$ cat config.mk
export PLATFORM = asap7
export DESIGN_NAME = prism_cfg_bank
export DESIGN_NICKNAME = d
export VERILOG_FILES = /design/src/rtl/prism_cfg_pkg.sv /design/src/rtl/prism_cfg_store.sv /design/src/rtl/prism_cfg_bank.sv
export SDC_FILE = /design/constraint.sdc
export NUM_CORES = 1
export LEC_CHECK = 0
export BUFFER_PORTS_ARGS = -buffer_cell BUFx2_ASAP7_75t_R
export CAP_MARGIN = 15
export CORE_AREA = 0.8 0.8 27 27.2
export CORNER = TC
export CTS_CLUSTER_DIAMETER = 50
export DETAILED_ROUTE_END_ITERATION = 8
export DIE_AREA = 0 0 27.8 28
export HOLD_SLACK_MARGIN = 6.0
export PLACE_DENSITY = 0.82
export SLEW_MARGIN = 20
export SYNTH_ARGS = -nofsm -noshare
export SYNTH_HDL_FRONTEND = slang
export SYNTH_SLANG_ARGS = --single-unit
$ cat constraint.sdc
# times in ps, capacitances in fF
create_clock -name clk -period 320 [get_ports clk]
set_input_delay 32 -clock clk [delete_from_list [all_inputs] [get_ports clk]]
set_output_delay 32 -clock clk [all_outputs]
set_load 3 [all_outputs]
$ cat src/rtl/prism_cfg_pkg.sv
// Shared definitions for the PRISM configuration bank: register map,
// register bit positions, sequencer states and the byte-lane helper.
package prism_cfg_pkg;

  localparam logic [5:0] ADDR_CTRL     = 6'h00;
  localparam logic [5:0] ADDR_STAGE_LO = 6'h04;
  localparam logic [5:0] ADDR_STAGE_HI = 6'h08;
  localparam logic [5:0] ADDR_STATUS   = 6'h0C;
  localparam logic [5:0] ADDR_RD_SEL   = 6'h10;
  localparam logic [5:0] ADDR_RD_LO    = 6'h14;
  localparam logic [5:0] ADDR_RD_HI    = 6'h18;

  localparam int CTRL_MODE    = 0;
  localparam int CTRL_IRQ_EN  = 1;
  localparam int CTRL_IDX_LSB = 8;
  localparam int CTRL_LOCK    = 15;

  localparam int STAT_BUSY     = 0;
  localparam int STAT_DONE     = 1;
  localparam int STAT_OVERRUN  = 2;
  localparam int STAT_LOCK_ERR = 3;
  localparam int STAT_CNT_LSB  = 8;

  localparam logic [1:0] WN_B8   = 2'b00;
  localparam logic [1:0] WN_B16  = 2'b01;
  localparam logic [1:0] WN_B32  = 2'b10;
  localparam logic [1:0] WN_NONE = 2'b11;

  typedef enum logic [1:0] {
    ST_IDLE  = 2'd0,
    ST_SHIFT = 2'd1,
    ST_INDEX = 2'd2,
    ST_DONE  = 2'd3
  } state_e;

  // Bits of a 32-bit register touched by a bus write of the given size
  function automatic logic [31:0] lane_mask(input logic [1:0] wn);
    logic [31:0] m;
    case (wn)
      WN_B8:   m = 32'h0000_00FF;
      WN_B16:  m = 32'h0000_FFFF;
      WN_B32:  m = 32'hFFFF_FFFF;
      WN_NONE: m = 32'h0000_0000;
      default: m = 32'h0000_0000;
    endcase
    return m;
  endfunction

endpackage

$ cat src/rtl/prism_cfg_store.sv
// DEPTH x WIDTH configuration storage. Each entry loads only on its own
// enable, from its lower neighbour (shift) or from the staging word.
module prism_cfg_store
  import prism_cfg_pkg::*;
#(
  parameter int WIDTH = 48,
  parameter int DEPTH = 8
) (
  input  logic                     clk,
  input  logic                     rst_n,
  input  logic [DEPTH-1:0]         en,
  input  logic                     shift_sel,
  input  logic [WIDTH-1:0]         staging,
  output logic [WIDTH*DEPTH-1:0]   config_bus
);

  logic [WIDTH-1:0] entry_r [DEPTH];
  logic [WIDTH-1:0] src_s   [DEPTH];

  for (genvar g = 0; g < DEPTH; g++) begin : g_entry
    if (g == 0) begin : g_head
      assign src_s[g] = staging;
    end else begin : g_link
      assign src_s[g] = shift_sel ? entry_r[g-1] : staging;
    end
    assign config_bus[g*WIDTH +: WIDTH] = entry_r[g];
  end

  // Per-entry load; reset clears the whole chain asynchronously
  always_ff @(posedge clk or negedge rst_n) begin
    if (!rst_n) begin
      for (int i = 0; i < DEPTH; i++) begin
        entry_r[i] <= '0;
      end
    end else begin
      for (int i = 0; i < DEPTH; i++) begin
        if (en[i]) begin
          entry_r[i] <= src_s[i];
        end
      end
    end
  end

endmodule

$ cat src/rtl/prism_cfg_bank.sv
// PRISM configuration bank: bus register file, staging word, commit
// sequencer and readback path around the entry store.
module prism_cfg_bank
  import prism_cfg_pkg::*;
#(
  parameter int WIDTH = 48,
  parameter int DEPTH = 8
) (
  input  logic                   clk,
  input  logic                   rst_n,
  input  logic [5:0]             address,
  input  logic [31:0]            data_in,
  input  logic [1:0]             data_write_n,
  input  logic [1:0]             data_read_n,
  output logic [31:0]            data_out,
  output logic                   data_ready,
  output logic                   user_interrupt,
  output logic [WIDTH*DEPTH-1:0] config_bus
);

  localparam int IW = $clog2(DEPTH);

  state_e           state_r, state_next_s;
  logic [IW-1:0]    ptr_r, ptr_next_s;
  logic [DEPTH-1:0] en_s;
  logic             shift_sel_s, done_set_s;

  logic [WIDTH-1:0] stage_r;
  logic             mode_r, irq_en_r, lock_r;
  logic [IW-1:0]    wr_idx_r, rd_sel_r;
  logic             done_r, overrun_r, lock_err_r;
  logic [7:0]       cnt_r;

  logic             busy_s, wr_s, commit_req_s, commit_go_s;
  logic [31:0]      wmask_s, ctrl_rd_s, ctrl_wr_s, lo_wr_s, hi_rd_s, hi_wr_s;
  logic [31:0]      w1c_s, rd_lo_s, rd_hi_s, data_out_s;
  logic [WIDTH-1:0] entry_sel_s;
  logic             unused_s;

  assign busy_s       = (state_r != ST_IDLE);
  assign wr_s         = (data_write_n != WN_NONE);
  assign wmask_s      = lane_mask(data_write_n);
  assign commit_req_s = (address == ADDR_STAGE_HI) && (data_write_n == WN_B32);
  assign commit_go_s  = commit_req_s && !busy_s && !lock_r;

  always_comb begin
    ctrl_rd_s                        = 32'h0000_0000;
    ctrl_rd_s[CTRL_MODE]             = mode_r;
    ctrl_rd_s[CTRL_IRQ_EN]           = irq_en_r;
    ctrl_rd_s[CTRL_IDX_LSB +: IW]    = wr_idx_r;
    ctrl_rd_s[CTRL_LOCK]             = lock_r;
  end

  assign hi_rd_s   = 32'(stage_r[WIDTH-1:32]);
  assign ctrl_wr_s = (ctrl_rd_s & ~wmask_s) | (data_in & wmask_s);
  assign lo_wr_s   = (stage_r[31:0] & ~wmask_s) | (data_in & wmask_s);
  assign hi_wr_s   = (hi_rd_s & ~wmask_s) | (data_in & wmask_s);
  assign w1c_s     = (wr_s && address == ADDR_STATUS) ? (data_in & wmask_s) : 32'h0000_0000;

  assign entry_sel_s = config_bus[rd_sel_r*WIDTH +: WIDTH];
  assign rd_lo_s     = entry_sel_s[31:0];
  assign rd_hi_s     = 32'(entry_sel_s[WIDTH-1:32]);

  // CTRL, staging and RD_SEL; CTRL/staging are frozen while a commit runs
  always_ff @(posedge clk or negedge rst_n) begin
    if (!rst_n) begin
      mode_r   <= 1'b0;
      irq_en_r <= 1'b0;
      lock_r   <= 1'b0;
      wr_idx_r <= '0;
      rd_sel_r <= '0;
      stage_r  <= '0;
    end else begin
      if (wr_s && !busy_s && address == ADDR_CTRL) begin
        mode_r   <= ctrl_wr_s[CTRL_MODE];
        irq_en_r <= ctrl_wr_s[CTRL_IRQ_EN];
        wr_idx_r <= ctrl_wr_s[CTRL_IDX_LSB +: IW];
        lock_r   <= lock_r | ctrl_wr_s[CTRL_LOCK];
      end
      if (wr_s && !busy_s && address == ADDR_STAGE_LO) begin
        stage_r[31:0] <= lo_wr_s;
      end
      if (wr_s && !busy_s && address == ADDR_STAGE_HI) begin
        stage_r[WIDTH-1:32] <= hi_wr_s[WIDTH-33:0];
      end
      if (wr_s && address == ADDR_RD_SEL) begin
        rd_sel_r <= data_in[IW-1:0];
      end
    end
  end

  // Sticky status flags: a set in the same cycle as a W1C clear wins
  always_ff @(posedge clk or negedge rst_n) begin
    if (!rst_n) begin
      done_r     <= 1'b0;
      overrun_r  <= 1'b0;
      lock_err_r <= 1'b0;
      cnt_r      <= 8'd0;
    end else begin
      done_r     <= done_set_s | (done_r & ~w1c_s[STAT_DONE]);
      overrun_r  <= (commit_req_s && busy_s) | (overrun_r & ~w1c_s[STAT_OVERRUN]);
      lock_err_r <= (commit_req_s && !busy_s && lock_r) | (lock_err_r & ~w1c_s[STAT_LOCK_ERR]);
      if (done_set_s && cnt_r != 8'hFF) begin
        cnt_r <= cnt_r + 8'd1;
      end
    end
  end

  // Sequencer state and shift pointer
  always_ff @(posedge clk or negedge rst_n) begin
    if (!rst_n) begin
      state_r <= ST_IDLE;
      ptr_r   <= '0;
    end else begin
      state_r <= state_next_s;
      ptr_r   <= ptr_next_s;
    end
  end

  // Exactly one entry enable per SHIFT/INDEX cycle, none otherwise
  always_comb begin
    state_next_s = state_r;
    ptr_next_s   = ptr_r;
    en_s         = '0;
    shift_sel_s  = 1'b0;
    done_set_s   = 1'b0;
    case (state_r)
      ST_IDLE: begin
        if (commit_go_s) begin
          if (mode_r) begin
            state_next_s = ST_INDEX;
          end else begin
            state_next_s = ST_SHIFT;
            ptr_next_s   = IW'(DEPTH - 1);
          end
        end else begin
          state_next_s = ST_IDLE;
        end
      end
      ST_SHIFT: begin
        en_s[ptr_r] = 1'b1;
        shift_sel_s = 1'b1;
        if (ptr_r == '0) begin
          state_next_s = ST_DONE;
        end else begin
          ptr_next_s = ptr_r - 1'b1;
        end
      end
      ST_INDEX: begin
        en_s[wr_idx_r] = 1'b1;
        state_next_s   = ST_DONE;
      end
      ST_DONE: begin
        done_set_s   = 1'b1;
        state_next_s = ST_IDLE;
      end
      default: begin
        state_next_s = ST_IDLE;
      end
    endcase
  end

  // Read decode
  always_comb begin
    data_out_s = 32'h0000_0000;
    case (address)
      ADDR_CTRL:     data_out_s = ctrl_rd_s;
      ADDR_STAGE_LO: data_out_s = stage_r[31:0];
      ADDR_STAGE_HI: data_out_s = hi_rd_s;
      ADDR_STATUS:   data_out_s = {16'h0000, cnt_r, 4'h0, lock_err_r, overrun_r, done_r, busy_s};
      ADDR_RD_SEL:   data_out_s = 32'(rd_sel_r);
      ADDR_RD_LO:    data_out_s = rd_lo_s;
      ADDR_RD_HI:    data_out_s = rd_hi_s;
      default:       data_out_s = 32'h0000_0000;
    endcase
  end

  assign data_out       = data_out_s;
  assign data_ready     = 1'b1;
  assign user_interrupt = done_r & irq_en_r;
  assign unused_s       = ^{data_read_n, ctrl_wr_s, hi_wr_s, STAT_BUSY, STAT_CNT_LSB};

  prism_cfg_store #(
    .WIDTH (WIDTH),
    .DEPTH (DEPTH)
  ) u_store (
    .clk        (clk),
    .rst_n      (rst_n),
    .en         (en_s),
    .shift_sel  (shift_sel_s),
    .staging    (stage_r),
    .config_bus (config_bus)
  );

endmodule

==> metrics.csv, run 1 <==
metric,value,unit
Area growth syn-to-layout,21.96,%
Post-Syn Instances,2939,
share of flip-flops with an asynchronous set or reset,100.0,%
Inst Count DP,4006,
CP dominant cell by count,OR3x1,
"Seq/Total Area, Yosys",44.01,%
Sw Share,35.30,%
final hold viol count,0,
FMAX,2.233,GHz
dpl cell area,452.7,um2
Max Used Layer,M6,
WP buf/inv,3,
Critical Path RT,288,ps
"worst slack, placed",-22.64,ps
routed length on M3,5018,um
initial core utilization,57.39,%
endpoint type of the worst setup path,primary output,
Slew @ Worst Pin,174.9,ps
GRT overflow,0,
DRT Pass-1 Iters,5,
Wirelength per Cell,2.765,um
Startpoint Class,register,
Detailed Place HPWL,8846,um
CTS tree,built,
largest net degree at the start of global routing,113,
LEAKAGE,446.7,nW
RSZ-0062 raised after global routing,true,
ANT cells,0,
Slew Limit Headroom,45.35,%
Seq pwr share,33.9,%
Tot GR Track Use,17.20,%
Worst setup startpoint,rd_sel_r[0]$_DFFE_PN0P_,
initial DRC count,1151,
mean post-synth cell area,0.1339,um2
first-pass GRT wire length,16620,um
Hold WS,6.550,ps
Max Cap Viol,0,
"Setup violations, final",35,
clock-pin slew on the worst setup and hold paths,18,ps
delay of the slowest cell on the worst path,59,ps
H-tree depth,1,
final wirelength,11650,um
ANT nets after route,0,
TritonCTS Buffers,25,
"Top FF cell, synth",DFFASRHQNx1,
gp weighted congestion,0.6430,
Skew-Pair Late Insertion Delay,103,ps
R2R depth,7,
Pins Over Slew Limit,0,
period utilization,139.9,%
Setup WS post-layout,-127.8,ps
PortBufs,458,
most numerous cell in the Yosys netlist,DFFASRHQNx1,
Logic pwr share,27.5,%
HP Class,in2async,
synth unique cells,33,
fin cells,4214,
WP depth,8,
clock power share,38.6,%
Die X,27.80,um
share of layout cells above drive strength 1,33.97,%
I/O Pins,462,
finished layout cell area,480.1,um2
Via Count,33230,
cell-internal power,2.137,mW
critical path's slowest cell,DFFASRHQNx1,
# nets final,3996,
Seq cells post-synth,457,
Final Critical Period,447.8,ps
Worst Path Arrival,416,ps
Peak VDD IR,0.005285,V
clk sink count,457,
Clock Root Buffer,BUFx8,
die area,778.4,um2
CTS max path bufs,3,
setup_tns,-3828,ps
WL M4,2486,um
run status,finished with violations,
Top delay family on crit path,buffers and inverters,
largest cells by area after synthesis,"DFFASRHQNx1 44%, AO21x1 8.6%, OA211x2 5.8%",
critical path type,reg2out,
Synth top area share,44.01,%
Synth Warn #,1,
DRC,0,
failing checks,negative setup slack,
crit path cell chain,BUFx10 -> BUFx6f -> NAND2x1 -> OA211x2 -> OR3x1 -> AO33x2 -> OR3x1 -> BUFx2,
Final Skew,12.69,ps
wire length on M2,3789,um
most area-hungry cell type in the Yosys netlist,DFFASRHQNx1,
NetSw,1.166,mW
vias in the first global route,27240,
CP Max Fanout,17,
worst reg2reg path startpoint,state_r[1]$_DFFE_PN0P_,
synthesized cell area,393.7,um2
DR vias/cell,7.885,
Power Dens Cells,6882,mW/mm2
Post-synth top cells,"457 x DFFASRHQNx1, 426 x INVx1, 386 x AO21x1, 251 x NOR2x1, 249 x NAND2x1",
Layout Utilization,69.99,%
die height,28,um
row count,97,
core region area,685.9,um2
power after layout,3.304,mW
## area by class of cell
cell class / instances / area, um2
clock buffer: 36 / 9.608
clock inverter: 10 / 1.429
inverter: 427 / 18.76
multi-input combinational: 1829 / 184.5
tie: 458 / 20.03
fill: 3755 / 205.8
timing repair buffer: 754 / 65.45
tap: 243 / 7.086
sequential: 457 / 173.2
## worst paths after layout
path | slack [ps] | endpoint
worst max-delay path | -128 | data_out[9]
worst min-delay path | 7 | stage_r[41]$_DFFE_PN0P_
worst max register to register | -2 | u_store.config_bus[274]$_DFFE_PN0P_
worst min register to register | 61 | u_store.config_bus[130]$_DFFE_PN0P_
max in group asynchronous | 189 | u_store.config_bus[62]$_DFFE_PN0P_
min in group clk | 9 | stage_r[10]$_DFFE_PN0P_
## what timing repair did
action	4_1_cts	5_1_grt
hold buffers	151	0
setup buffers	0	5
gates resized for setup	30	56
cloned	0	4
pin swaps	0	7
endpoints found under the hold margin	175	0
endpoints found under the setup margin	32	102
## worst min-delay path: cells and delay by family
kind     cells  cell delay, ps
buf+inv      5             106
## sequential cells by signal, summed over array words and instances, names as in the netlist
name                flops
state_r                 2
lock_r                  1
mode_r                  1
overrun_r               1
lock_err_r              1
cnt_r                   8
done_r                  1
u_store.config_bus    384
wr_idx_r                3
rd_sel_r                3
ptr_r                   3
irq_en_r                1
stage_r                48
## kinds of logic (layout without fill, tap and decap cells)
kind of cell	after synthesis	in the layout	share of synthesized area, %
AO/OA/AOI/OAI	1060	1060	29.39
AND/OR/NAND/NOR	764	764	17.03
buffers and inverters	652	1227	9.356
flip-flops	457	457	44.01
XOR/XNOR	5	5	0.2037
other	1	458	0.01111
## placed cells by master, fill, tap and decap left out, types with 4 or more instances in the layout
cell type and count:
AOI22x1 29, OA211x2 196, NOR2x2 9, NAND2x1 247
AO21x1 385, BUFx8 9, BUFx10 10, AO32x1 17
NOR2x1 242, OR3x1 82, AOI21x1 164, BUFx3 85
DFFASRHQNx1 457, AOI211x1 64, AO33x2 7, BUFx4f 4
OA21x2 163, XOR2x2 4, AO32x2 4, INVx1 424
OR4x1 5, OA222x2 7, TIEHIx1 458, AND3x1 21
OAI22x1 16, OAI21x1 5, BUFx16f 24, OR2x2 47
BUFx2 588, AND2x2 99, BUFx6f 49, BUFx12f 18
## layer usage
metal	up-vias	global-route usage [%]
M7	-	0
M6	0	0
M5	2	2.977
M4	417	7.670
M3	3666	30.02
M2	17810	45.39
M1	11330	-
## power groups by stage
stage	Clock, mW	Combinational [mW]	Sequential (mW)
after floorplan	0	0.643	1.14
after global placement	0	0.822	1.15
after detailed placement	0	0.827	1.15
after CTS	1.26	0.879	1.12
after global routing	1.31	0.938	1.12
final	1.27	0.908	1.12
No activity file was read; power rests on OpenSTA's default activity.
==> run 2, diff against run 1 <==
GPL_TIMING_DRIVEN = 0   (was unset)
RECOVER_POWER = 50   (was unset)
==> metrics.csv, run 2 (synthesis results as in run 1) <==
metric,value,unit,change
Tot GR Track Use,19.77,%,was 17.20%
Pins Over Slew Limit,237,,was 0
power after layout,3.367,mW,was 3.304 mW
share of layout cells above drive strength 1,35.41,%,was 33.97%
critical path type,reg2out,,unchanged
Area growth syn-to-layout,23.49,%,was 21.96%
CP Max Fanout,7,,was 17
TritonCTS Buffers,25,,unchanged
vias in the first global route,28620,,"was 27,240"
core region area,685.9,um2,unchanged
clk sink count,457,,unchanged
Max Cap Viol,0,,unchanged
ANT cells,0,,unchanged
I/O Pins,462,,unchanged
"most common cell after layout, fill and taps aside",BUFx2,,unchanged
# nets final,4096,,"was 3,996"
Detailed Place HPWL,10590,um,was 8846 um
Layout Utilization,70.87,%,was 69.99%
die area,778.4,um2,unchanged
dpl cell area,456.4,um2,was 452.7 um2
RSZ-0062 raised after global routing,true,,unchanged
gp weighted congestion,0.6871,,was 0.6430
FMAX,2.211,GHz,was 2.233 GHz
DRC,0,,unchanged
Slew Limit Headroom,-27.27,%,was 45.35%
Peak VDD IR,0.004673,V,was 0.005285 V
failing checks,"max-slew violations, negative setup slack",,was negative setup slack
Via Count,34680,,"was 33,230"
Die X,27.80,um,unchanged
Clock Root Buffer,BUFx8,,unchanged
Critical Path RT,288,ps,about the same
DRT Pass-1 Iters,4,,was 5
DR vias/cell,8.042,,was 7.885
Skew-Pair Late Insertion Delay,101,ps,was 103 ps
"Setup violations, final",213,,was 35
row count,97,,unchanged
CTS max path bufs,3,,unchanged
max reg flops,384,,unchanged
initial core utilization,57.39,%,unchanged
Hold WS,8.810,ps,was 6.550 ps
run status,finished with violations,,unchanged
Wirelength per Cell,3.096,um,was 2.765 um
Final Critical Period,452.2,ps,was 447.8 ps
Slew @ Worst Pin,407.3,ps,was 174.9 ps
CTS tree,built,,unchanged
finished layout cell area,486.1,um2,was 480.1 um2
largest net degree at the start of global routing,86,,was 113
endpoint type of the worst setup path,primary output,,unchanged
H-tree depth,1,,unchanged
initial DRC count,1131,,"was 1,151"
most frequent cells in the layout,"689 x BUFx2, 458 x TIEHIx1, 457 x DFFASRHQNx1",,"was 588 x BUFx2, 458 x TIEHIx1, 457 x DFFASRHQNx1"
period utilization,141.3,%,was 139.9%
PortBufs,458,,unchanged
Power Dens Cells,6925,mW/mm2,was 6882 mW/mm2
clock-pin slew on the worst setup and hold paths,17,ps,was 18 ps
GRT overflow,0,,unchanged
final wirelength,13350,um,"was 11,650 um"
Setup WS post-layout,-132.2,ps,was -127.8 ps
HP Class,in2reg,,was in2async
Startpoint Class,register,,unchanged
ANT nets after route,0,,unchanged
LEAKAGE,457.2,nW,was 446.7 nW
first-pass GRT wire length,18470,um,"was 16,620 um"
Final Skew,9.472,ps,was 12.69 ps
die height,28,um,unchanged
Worst Path Arrival,420,ps,was 416 ps
final hold viol count,0,,unchanged
-- run 2: layout make-up --
cell class,count,area [um2]
buffer,224,25.25
clock buffer,42,10.00
clock inverter,2,0.1458
fill,3694,199.8
inverter,427,18.74
multi-input combinational,1829,184.1
sequential,457,173.2
tap,243,7.086
tie,458,20.03
timing repair buffer,630,47.57
-- run 2: worst paths after layout --
| kind | from | end | slack (ps) | depth (start not counted) |
|---|---|---|---|---|
| setup / recovery | rd_sel_r[0]$_DFFE_PN0P_ | data_out[28] | -132 | 9 |
| hold / removal | data_in[15] | stage_r[15]$_DFFE_PN0P_ | 9 | 5 |
| setup reg to reg | state_r[1]$_DFFE_PN0P_ | cnt_r[4]$_DFFE_PN0P_ | -8 | 7 |
| hold reg to reg | u_store.config_bus[49]$_DFFE_PN0P_ | u_store.config_bus[97]$_DFFE_PN0P_ | 64 | 2 |
| max in group asynchronous | rst_n | u_store.config_bus[230]$_DFFE_PN0P_ | -33 | 8 |
| min in group asynchronous | rst_n | stage_r[22]$_DFFE_PN0P_ | 71 | 6 |
-- run 2: worst max-delay path, cell delays in order, from the launching register on --
cell and delay [ps]:
DFFASRHQNx1 60, BUFx6f 26, BUFx12f 24, BUFx12f 22
BUFx12f 24, NAND2x2 8, OA211x2 39, OR3x1 36
AO32x1 41, BUFx3 25
-- run 2: timing repair --
action,in CTS,in global routing
setup buffers,3,9
pin swaps,20,14
hold endpoints to repair,137,1
hold buffers,146,1
setup endpoints to repair,308,305
cloned,4,4
-- run 2: metal layers --
metal | vias up | wire [um] | track usage, % | part of all wire [%]
M1 | 11530 | - | - | -
M2 | 18350 | 3833 | 47.16 | 29
M3 | 4274 | 6019 | 37.39 | 45
M4 | 493 | 2976 | 9.391 | 22
M5 | 22 | 487 | 4.098 | 3.6
M6 | 4 | 15 | 0 | 0.11
M7 | - | 16 | 0.2133 | 0.12
-- run 2: metrics by stage --
step | cells | worst slack (ps) | TNS, ps
floorplan | 3396 | 10.41 | 0
global placement | 4097 | -588.4 | -250136
detailed placement | 4102 | -79.19 | -3285
CTS | 4299 | -121.8 | -3757
global route | 4312 | -136.0 | -7746
finish | 4312 | -132.2 | -6116
-- run 2: report_power, final --
part / switching, mW / internal [mW]
logic: 0.560 / 0.440
registers: 0.0428 / 1.08
clock network: 0.599 / 0.644
total: 1.20 / 2.16
==> run 3, diff against run 2 <==
ABC_AREA = 1   (was unset)
CORE_AREA = 0.8 0.8 26.9 27.1   (was 0.8 0.8 27 27.2)
DIE_AREA = 0 0 27.7 27.9   (was 0 0 27.8 28)
PLACE_DENSITY = 0.83   (was 0.82)
==> metrics.csv, run 3 <==
metric,value,unit,change
"Setup violations, final",269,,was 213
share of flip-flops with an asynchronous set or reset,100.0,%,unchanged
Post-Syn Instances,3128,,"was 2,939"
final wirelength,14180,um,"was 13,350 um"
critical path type,reg2out,,unchanged
finished layout cell area,492.4,um2,was 486.1 um2
cell-internal power,6.151,mW,was 2.164 mW
Die X,27.70,um,was 27.80 um
period utilization,132.3,%,was 141.3%
core region area,683.1,um2,was 685.9 um2
dpl cell area,460.6,um2,was 456.4 um2
RSZ-0062 raised after global routing,true,,unchanged
"Seq/Total Area, Yosys",43.59,%,was 44.01%
WL M4,3258,um,was 2976 um
delay of the slowest cell on the worst path,65,ps,was 60 ps
Logic pwr share,59.0,%,was 29.7%
initial core utilization,58.18,%,was 57.39%
clock-pin slew on the worst setup and hold paths,20,ps,was 17 ps
synthesized cell area,397.4,um2,was 393.7 um2
Slew Limit Headroom,-12.94,%,was -27.27%
vias in the first global route,30160,,"was 28,620"
"most common cell after layout, fill and taps aside",AO21x1,,was BUFx2
Skew-Pair Late Insertion Delay,103,ps,was 101 ps
Synth top area share,43.59,%,was 44.01%
H-tree depth,1,,unchanged
Peak VDD IR,0.01079,V,was 0.004673 V
Worst Path Arrival,391,ps,was 420 ps
first-pass GRT wire length,19480,um,"was 18,470 um"
initial DRC count,1062,,"was 1,131"
Power Dens Cells,23410,mW/mm2,was 6925 mW/mm2
critical path's slowest cell,DFFASRHQNx1,,unchanged
max reg flops,384,,unchanged
synth unique cells,33,,unchanged
Slew @ Worst Pin,361.4,ps,was 407.3 ps
clock power share,11.1,%,was 36.9%
GRT overflow,0,,unchanged
endpoint type of the worst setup path,primary output,,unchanged
Final Critical Period,423.4,ps,was 452.2 ps
die area,772.8,um2,was 778.4 um2
routed length on M3,6483,um,was 6019 um
Critical Path RT,288,ps,about the same
largest net degree at the start of global routing,81,,was 86
CTS tree,built,,unchanged
Detailed Place HPWL,10770,um,"was 10,590 um"
Max Cap Viol,0,,unchanged
FMAX,2.362,GHz,was 2.211 GHz
Fillers,3612,,"was 3,694"
Pins Over Slew Limit,49,,was 237
row count,97,,unchanged
combinational family with the most area after synthesis,compound AO/OA/AOI/OAI gates,,unchanged
Sw Share,46.63,%,was 35.72%
NetSw,5.375,mW,was 1.202 mW
die height,27.90,um,was 28 um
area of the multi-input gates,189.0,um2,was 184.1 um2
final hold viol count,0,,unchanged
DRT Pass-1 Iters,4,,unchanged
wire length on M2,3675,um,was 3833 um
ANT nets after route,0,,unchanged
LEAKAGE,360.3,nW,was 457.2 nW
CTS max path bufs,3,,unchanged
HP Class,in2reg,,unchanged
Startpoint Class,register,,unchanged
Wirelength per Cell,3.148,um,was 3.096 um
gp weighted congestion,0.6678,,was 0.6871
Synth Warn #,1,,unchanged
Area growth syn-to-layout,23.89,%,was 23.49%
PortBufs,458,,unchanged
Setup WS post-layout,-103.4,ps,was -132.2 ps
most numerous cell in the Yosys netlist,AO21x1,,was DFFASRHQNx1
DRC,0,,unchanged
Top delay family on crit path,buffers and inverters,,unchanged
most area-hungry cell type in the Yosys netlist,DFFASRHQNx1,,unchanged
Tot GR Track Use,21.28,%,was 19.77%
simple-gate portion of the synthesized area,15.84,%,was 17.03%
post-synthesis compound-gate area fraction,31.03,%,was 29.39%
Final Skew,10.99,ps,was 9.472 ps
ANT cells,0,,unchanged
Inst Count DP,4292,,"was 4,102"
failing checks,"max-slew violations, negative setup slack",,unchanged
most frequent cells in the layout,"983 x AO21x1, 646 x BUFx2, 458 x TIEHIx1",,"was 689 x BUFx2, 458 x TIEHIx1, 457 x DFFASRHQNx1"
Via Count,36170,,"was 34,680"
FF/Latch Area,173.2,um2,unchanged
Clock Root Buffer,BUFx8,,unchanged
TritonCTS Buffers,26,,was 25
run status,finished with violations,,unchanged
Seq cells post-synth,457,,unchanged
clk sink count,457,,unchanged
Post-synth top cells,"983 x AO21x1, 461 x NOR2x1, 457 x DFFASRHQNx1, 440 x INVx1, 158 x BUFx2",,"was 457 x DFFASRHQNx1, 426 x INVx1, 386 x AO21x1, 251 x NOR2x1, 249 x NAND2x1"
power after layout,11.53,mW,was 3.367 mW
Hold WS,7.813,ps,was 8.810 ps
crit path cell chain,BUFx6f -> INVx4 -> BUFx12f -> BUFx12f -> AOI21x1 -> OR3x1 -> AOI21x1 -> NAND2x1 -> BUFx3,,was BUFx6f -> BUFx12f -> BUFx12f -> BUFx12f -> NAND2x2 -> OA211x2 -> OR3x1 -> AO32x1 -> BUFx3
xor/xnor share of the synthesized area,0.2018,%,was 0.2037%
mean post-synth cell area,0.1271,um2,was 0.1339 um2
largest cells by area after synthesis,"DFFASRHQNx1 44%, AO21x1 22%, NOR2x1 10%",,"was DFFASRHQNx1 44%, AO21x1 8.6%, OA211x2 5.8%"
fin cells,4506,,"was 4,312"
I/O Pins,462,,unchanged
# nets final,4288,,"was 4,096"
share of layout cells above drive strength 1,24.47,%,was 35.41%
setup_tns,-10941,ps,was -6116 ps
"Top FF cell, synth",DFFASRHQNx1,,unchanged
Adder-Cell Fraction of Synth Area,0,%,unchanged
DR vias/cell,8.028,,was 8.042
CP Max Fanout,10,,was 7
WP buf/inv,5,,unchanged
Seq pwr share,29.9,%,was 33.3%
run 3: changes by cell type after synthesis, sizes merged, moves of 65 or more:
cell	delta
AOI21	-69
OAI21	+113
OA21	-94
OR3	-65
NOR2	+214
OA211	-196
AO21	+597
NAND2	-96
AND2	-86
run 3: kinds of logic (layout without fill, tap and decap cells):
| kind of cell | after synthesis | count (layout) |
|---|---|---|
| other | 1 | 458 |
| AO/OA/AOI/OAI | 1303 | 1303 |
| buffers and inverters | 665 | 1343 |
| XOR/XNOR | 5 | 5 |
| flip-flops | 457 | 457 |
| AND/OR/NAND/NOR | 697 | 697 |
run 3: per-stage QoR:
stage | utilization [%] | setup WS (ps)
finish | 72.08 | -103.4
global route | 72.08 | -105.9
CTS | 71.40 | -98.18
detailed placement | 67.43 | -60.08
global placement | 67.03 | -581.3
floorplan | - | 31.91
run 3: metal layers:
metal / vias to the layer above / GRT usage [%] / share of wire, %
M1: 11920 / - / -
M2: 18920 / 46.23 / 26
M3: 4628 / 41.27 / 46
M4: 668 / 11.72 / 23
M5: 39 / 6.056 / 5.0
M6: 4 / 0.3483 / 0.37
M7: - / 0 / 0.0071
run 3: cell type report:
class / count / area share (%)
clock inverter: 11 / 0.1954
tie: 458 / 4.069
multi-input combinational: 2005 / 38.38
inverter: 445 / 4.004
buffer: 220 / 4.759
tap: 243 / 1.439
clock buffer: 36 / 1.925
timing repair buffer: 630 / 10.02
sequential: 457 / 35.19
timing repair inverter: 1 / 0.01777
run 3: what timing repair did:
action / CTS / global route
gates resized for setup: 187 / 103
pin swaps: 23 / 24
setup endpoints to repair: 334 / 302
hold endpoints to repair: 231 / 0
hold buffers: 134 / 0
gates cloned: 4 / 2
setup buffers: 11 / 16
run 3: worst paths after layout:
path / slack [ps] / start / endpoint / cells past startpoint
max in group asynchronous: -89 / rst_n / u_store.config_bus[336]$_DFFE_PN0P_ / 7
min reg2reg: 56 / u_store.config_bus[41]$_DFFE_PN0P_ / u_store.config_bus[41]$_DFFE_PN0P_ / 1
max: -103 / rd_sel_r[0]$_DFFE_PN0P_ / data_out[14] / 9
max reg2reg: -12 / state_r[0]$_DFFE_PN0P_ / stage_r[19]$_DFFE_PN0P_ / 10
min in group asynchronous: 8 / rst_n / stage_r[23]$_DFFE_PN0P_ / 4
min: 8 / address[3] / done_r$_DFF_PN0_ / 7
run 3: worst reg2reg max path, stage by stage (launching register included):
cell	delay (ps)
DFFASRHQNx1	55
BUFx2	33
NAND2x1	19
INVx1	26
AND2x2	33
INVx2	15
NOR2x2	29
NAND2x2	21
BUFx4f	32
NAND2x1	24
OA21x2	26
run 3: power groups by stage:
stage | registers (mW) | logic [mW] | clock network [mW]
2_1_floorplan | 3.32 | 4.75 | 0
3_3_place_gp | 3.46 | 6.30 | 0
3_5_place_dp | 3.45 | 6.38 | 0
4_1_cts | 3.41 | 6.58 | 1.25
5_1_grt | 3.48 | 6.96 | 1.30
6_report | 3.45 | 6.80 | 1.28
